==> src/rtl/serial_adder_ctrl.sv <==
// Bit-serial adder controller: one shared full-adder cell sequenced LSB-first
// over WIDTH cycles behind a start/ready/done handshake.

module serial_adder_fa (
  input  logic a,
  input  logic b,
  input  logic ci,
  output logic s,
  output logic co
);
  assign s  = a ^ b ^ ci;
  assign co = (a & b) | (ci & (a ^ b));
endmodule

module serial_adder_ctrl #(
  parameter int WIDTH = 8
) (
  input  logic             clk,
  input  logic             rst,
  input  logic             start,
  input  logic [WIDTH-1:0] a,
  input  logic [WIDTH-1:0] b,
  input  logic             cin,
  output logic             ready,
  output logic             busy,
  output logic             done,
  output logic [WIDTH-1:0] sum,
  output logic             cout,
  output logic             ovf
);
  localparam int CW = (WIDTH > 1) ? $clog2(WIDTH) : 1;

  typedef enum logic [1:0] {IDLE, RUN, DONE} state_t;
  state_t state, state_nx;

  logic [WIDTH-1:0] a_sh, b_sh, sum_sh;
  logic             carry;
  logic [CW-1:0]    cnt;
  logic             cell_s, cell_co;
  logic             last;

  serial_adder_fa u_cell (
    .a  (a_sh[0]),
    .b  (b_sh[0]),
    .ci (carry),
    .s  (cell_s),
    .co (cell_co)
  );

  assign last = (cnt == CW'(WIDTH - 1));

  always_ff @(posedge clk or posedge rst) begin
    if (rst) state <= IDLE;
    else     state <= state_nx;
  end

  always_comb begin
    state_nx = state;
    ready    = 1'b0;
    busy     = 1'b0;
    done     = 1'b0;
    case (state)
      IDLE: begin
        ready = 1'b1;
        if (start) state_nx = RUN;
      end
      RUN: begin
        busy = 1'b1;
        if (last) state_nx = DONE;
      end
      DONE: begin
        done     = 1'b1;
        state_nx = IDLE;
      end
      default: state_nx = IDLE;
    endcase
  end

  always_ff @(posedge clk or posedge rst) begin
    if (rst) begin
      a_sh   <= '0;
      b_sh   <= '0;
      sum_sh <= '0;
      carry  <= 1'b0;
      cnt    <= '0;
      sum    <= '0;
      cout   <= 1'b0;
      ovf    <= 1'b0;
    end else begin
      case (state)
        IDLE: if (start) begin
          a_sh   <= a;
          b_sh   <= b;
          sum_sh <= '0;
          carry  <= cin;
          cnt    <= '0;
        end
        RUN: begin
          a_sh   <= a_sh >> 1;
          b_sh   <= b_sh >> 1;
          sum_sh <= {cell_s, sum_sh[WIDTH-1:1]};
          carry  <= cell_co;
          if (last) begin
            // On the MSB step the carry register holds the carry into the MSB,
            // so overflow is that carry against the cell's carry-out.
            sum  <= {cell_s, sum_sh[WIDTH-1:1]};
            cout <= cell_co;
            ovf  <= carry ^ cell_co;
          end else begin
            cnt <= cnt + CW'(1);
          end
        end
        default: ;
      endcase
    end
  end
endmodule

==> config.mk <==
export PLATFORM = ihp-sg13g2
export DESIGN_NAME = serial_adder_ctrl
export DESIGN_NICKNAME = d
export VERILOG_FILES = /design/src/rtl/serial_adder_ctrl.sv
export SDC_FILE = /design/constraint.sdc
export NUM_CORES = 1
export LEC_CHECK = 0
export BUFFER_PORTS_ARGS = -buffer_cell sg13g2_buf_2
export CORE_AREA = 18 18 103 89
export DETAILED_ROUTE_END_ITERATION = 10
export DIE_AREA = 0 0 121 107
export GPL_ROUTABILITY_DRIVEN = 0
export PLACE_DENSITY = 0.83
export SLEW_MARGIN = 40
export SYNTH_ARGS = -nofsm -noshare
export SYNTH_HDL_FRONTEND = slang
export SYNTH_SLANG_ARGS = --single-unit
==> constraint.sdc <==
create_clock -name clk -period 2.7 [get_ports clk]
set_input_delay 0.54 -clock clk [delete_from_list [all_inputs] [get_ports clk]]
set_output_delay 0.54 -clock clk [all_outputs]
set_load 0.01 [all_outputs]
==> results.cfg <==
[outcome]
status = finished clean

[setup_path]
critPathLaunchType = flip-flop
worst-setup-path-type = flip-flop to primary output
worst-endpoint-required_ns = 2.16
cp-end-kind = primary output
path_max_fanout = 8
reg2reg_slack_ns = 1.31
arrival_ns = 0.92

[final_layout]
fill_cells = 288
finalNonFillerCells = 227
final_util = 0.649
num_antenna_cells = 0
syn_to_final_growth_pct = 14.3
drive_above_1_share = 0.194
final_nets = 248

[detailed_routing]
vias = 1430
route.detailed.drc = 0
ant_nets = 0
routed_via_density = 6.30
drtIter0Drc = 97
wl_per_cell_um = 25.8
firstDrtPassIters = 4
totalWireLength_um = 5870

[power_and_ir_drop]
ir_worst_vdd_mv = 2.56
power_density_mw_per_mm2 = 535
power_uw = 1990
p_leak_uw = 0.148

[synthesis]
ys_warn_count = 1
synth_nets = 198
syn_area_per_cell_um2 = 18.3
yosysTopAreaCellShare = 0.586
synthSimpleGateAreaFrac = 0.106
yosys-top-cells-area = dfrbpq_1, o21ai_1, mux2_1, a22oi_1, nor2b_1
synth-compound-area-share = 0.178
muxShareOfSynthArea = 0.0668
ys_seq_elements = 39
synth_cell_types = 24
netlist_area_mm2 = 0.00326
synth_top_area_cell = dfrbpq_1
synth_comb_area_leader = compound AO/OA/AOI/OAI gates
synth_xor_area_frac = 0.00890
syn_inst = 178
ys_seq_area_frac = 0.586

[cts]
root_buffer = buf_4
insertion_delay_ns = 0.22
clk_pin_slew_worst_paths_ns = 0.04
postCtsHoldBufs = 0
cts_max_level = 3
cts_resized = 0
numCtsBuffers = 9
cts.path.max_buffers = 2
cts_setup_buffers = 0
cts_tree = built
cts.sinks = 39

[timing]
max_freq_mhz = 684
max_slew.worst_pin.slew_ns = 0.588
setup_violations = 0
fin_crit_sh = 0.542
setup_tns_ns = 0
period_minus_slack_ns = 1.46
maxSlewHeadroom = 0.765
fin_skew_ns = 0.00417
rsz0062_at_grt = no
drv_slew = 0
timing.hold.ws_ns = 0.295
fanout_violations = 0
hold_viol = 0

[floorplan]
start_util = 0.568
io_pins = 33
rows = 18
n_tap_cell = 0
core_mm2 = 0.00575
die_h_um = 107
design.die.area_mm2 = 0.0129
die_w_um = 121

[global_routing]
gr-total-overflow = 0
first_global_vias = 1512
grt_pass1_wl_um = 9370
antenna_found_initial = 0
grt.total_usage = 0.0671
grt_max_degree = 9

[placed_design]
dp.cells = 217
port_buffers = 32
dp_hpwl_um = 4500

[worst_hold_path]
hold_class = flip-flop to flip-flop

[job]
drv_cap = 0
cell families (layout without fill, tap and decap cells):
kind of cell,after synthesis,count (layout)
xor gates and xnor gates,2,2
and+or+nand+nor,39,39
muxes,12,12
AOI/OAI and AO/OA,60,60
DFF,39,39
buffers and inverters,26,75
registers in the layout, summed over array words and instances (netlist names):
name / count
cout: 1
state: 2
sum_sh: 7
carry: 1
cnt: 3
ovf: 1
sum: 8
a_sh: 8
b_sh: 8
cell usage in the layout, fill, tap and decap left out:
cell type,netlist,routed
a21o_1,2,2
a21oi_1,4,4
a22oi_1,16,16
and3_1,1,1
buf_1,9,19
buf_2,2,32
buf_4,1,9
dfrbpq_1,39,39
inv_1,13,14
inv_4,1,1
mux2_1,12,12
nand2_1,9,9
nand2b_1,3,3
nand3_1,1,1
nand3b_1,1,1
nand4_1,1,1
nor2_1,4,4
nor2_2,1,1
nor2b_1,12,12
nor2b_2,1,1
nor3_1,4,4
o21ai_1,38,38
or2_1,1,1
xnor2_1,2,2
report_power, final:
part / internal [uW] / switching, uW / total, uW
registers: 1110 / 104 / 1210
clock network: 123 / 126 / 249
logic: 249 / 282 / 531
total: 1480 / 512 / 1990
path summary, 6_finish.rpt:
kind / endpoint / cells past startpoint / start
worst max-delay path: done / 4 / state[1]
worst min-delay path: a_sh[1] / 2 / a_sh[1]
worst max register to register: sum[0] / 4 / state[0]
worst min register to register: a_sh[1] / 2 / a_sh[1]
max in group asynchronous: sum[6] / 4 / rst
min in group asynchronous: sum[3] / 2 / rst
area by class of cell:
class	instances	area, um2	area share
clock inverter	1	5.44	0.00146
timing repair buffer	51	428	0.115
clock buffer	9	131	0.0350
inverter	14	81.6	0.0219
sequential	39	1910	0.512
multi-input combinational	113	1170	0.314
layer usage:
metal	vias up	wire length, um	GRT usage
Metal1	747	-	-
Metal3	39	2540	0.102
Metal4	0	148	0
Metal2	644	3170	0.176
Metal5	-	0	0
metrics by stage:
step                instance area (um2)  setup slack (ns)
floorplan                          3260              1.27
global placement                   3590              1.35
detailed placement                 3590              1.29
CTS                                3730              1.21
global route                       3730              1.13
finish                             3730              1.24
worst max-delay path: stages (launching register included):
cell,delay (ns)
dfrbpq_1,0.20
buf_1,0.17
inv_1,0.14
nor2_1,0.09
buf_2,0.10
Yosys cell counts (all sizes together):
cell / count
inv: 14
nand2b: 3
mux2: 12
a21o: 2
nand4: 1
a21oi: 4
nor3: 4
dfrbpq: 39
or2: 1
and3: 1
nand3b: 1
xnor2: 2
o21ai: 38
a22oi: 16
nor2b: 13
buf: 12
nand3: 1
nand2: 9
nor2: 5
Note: power is estimated with default switching activity, not from simulation.
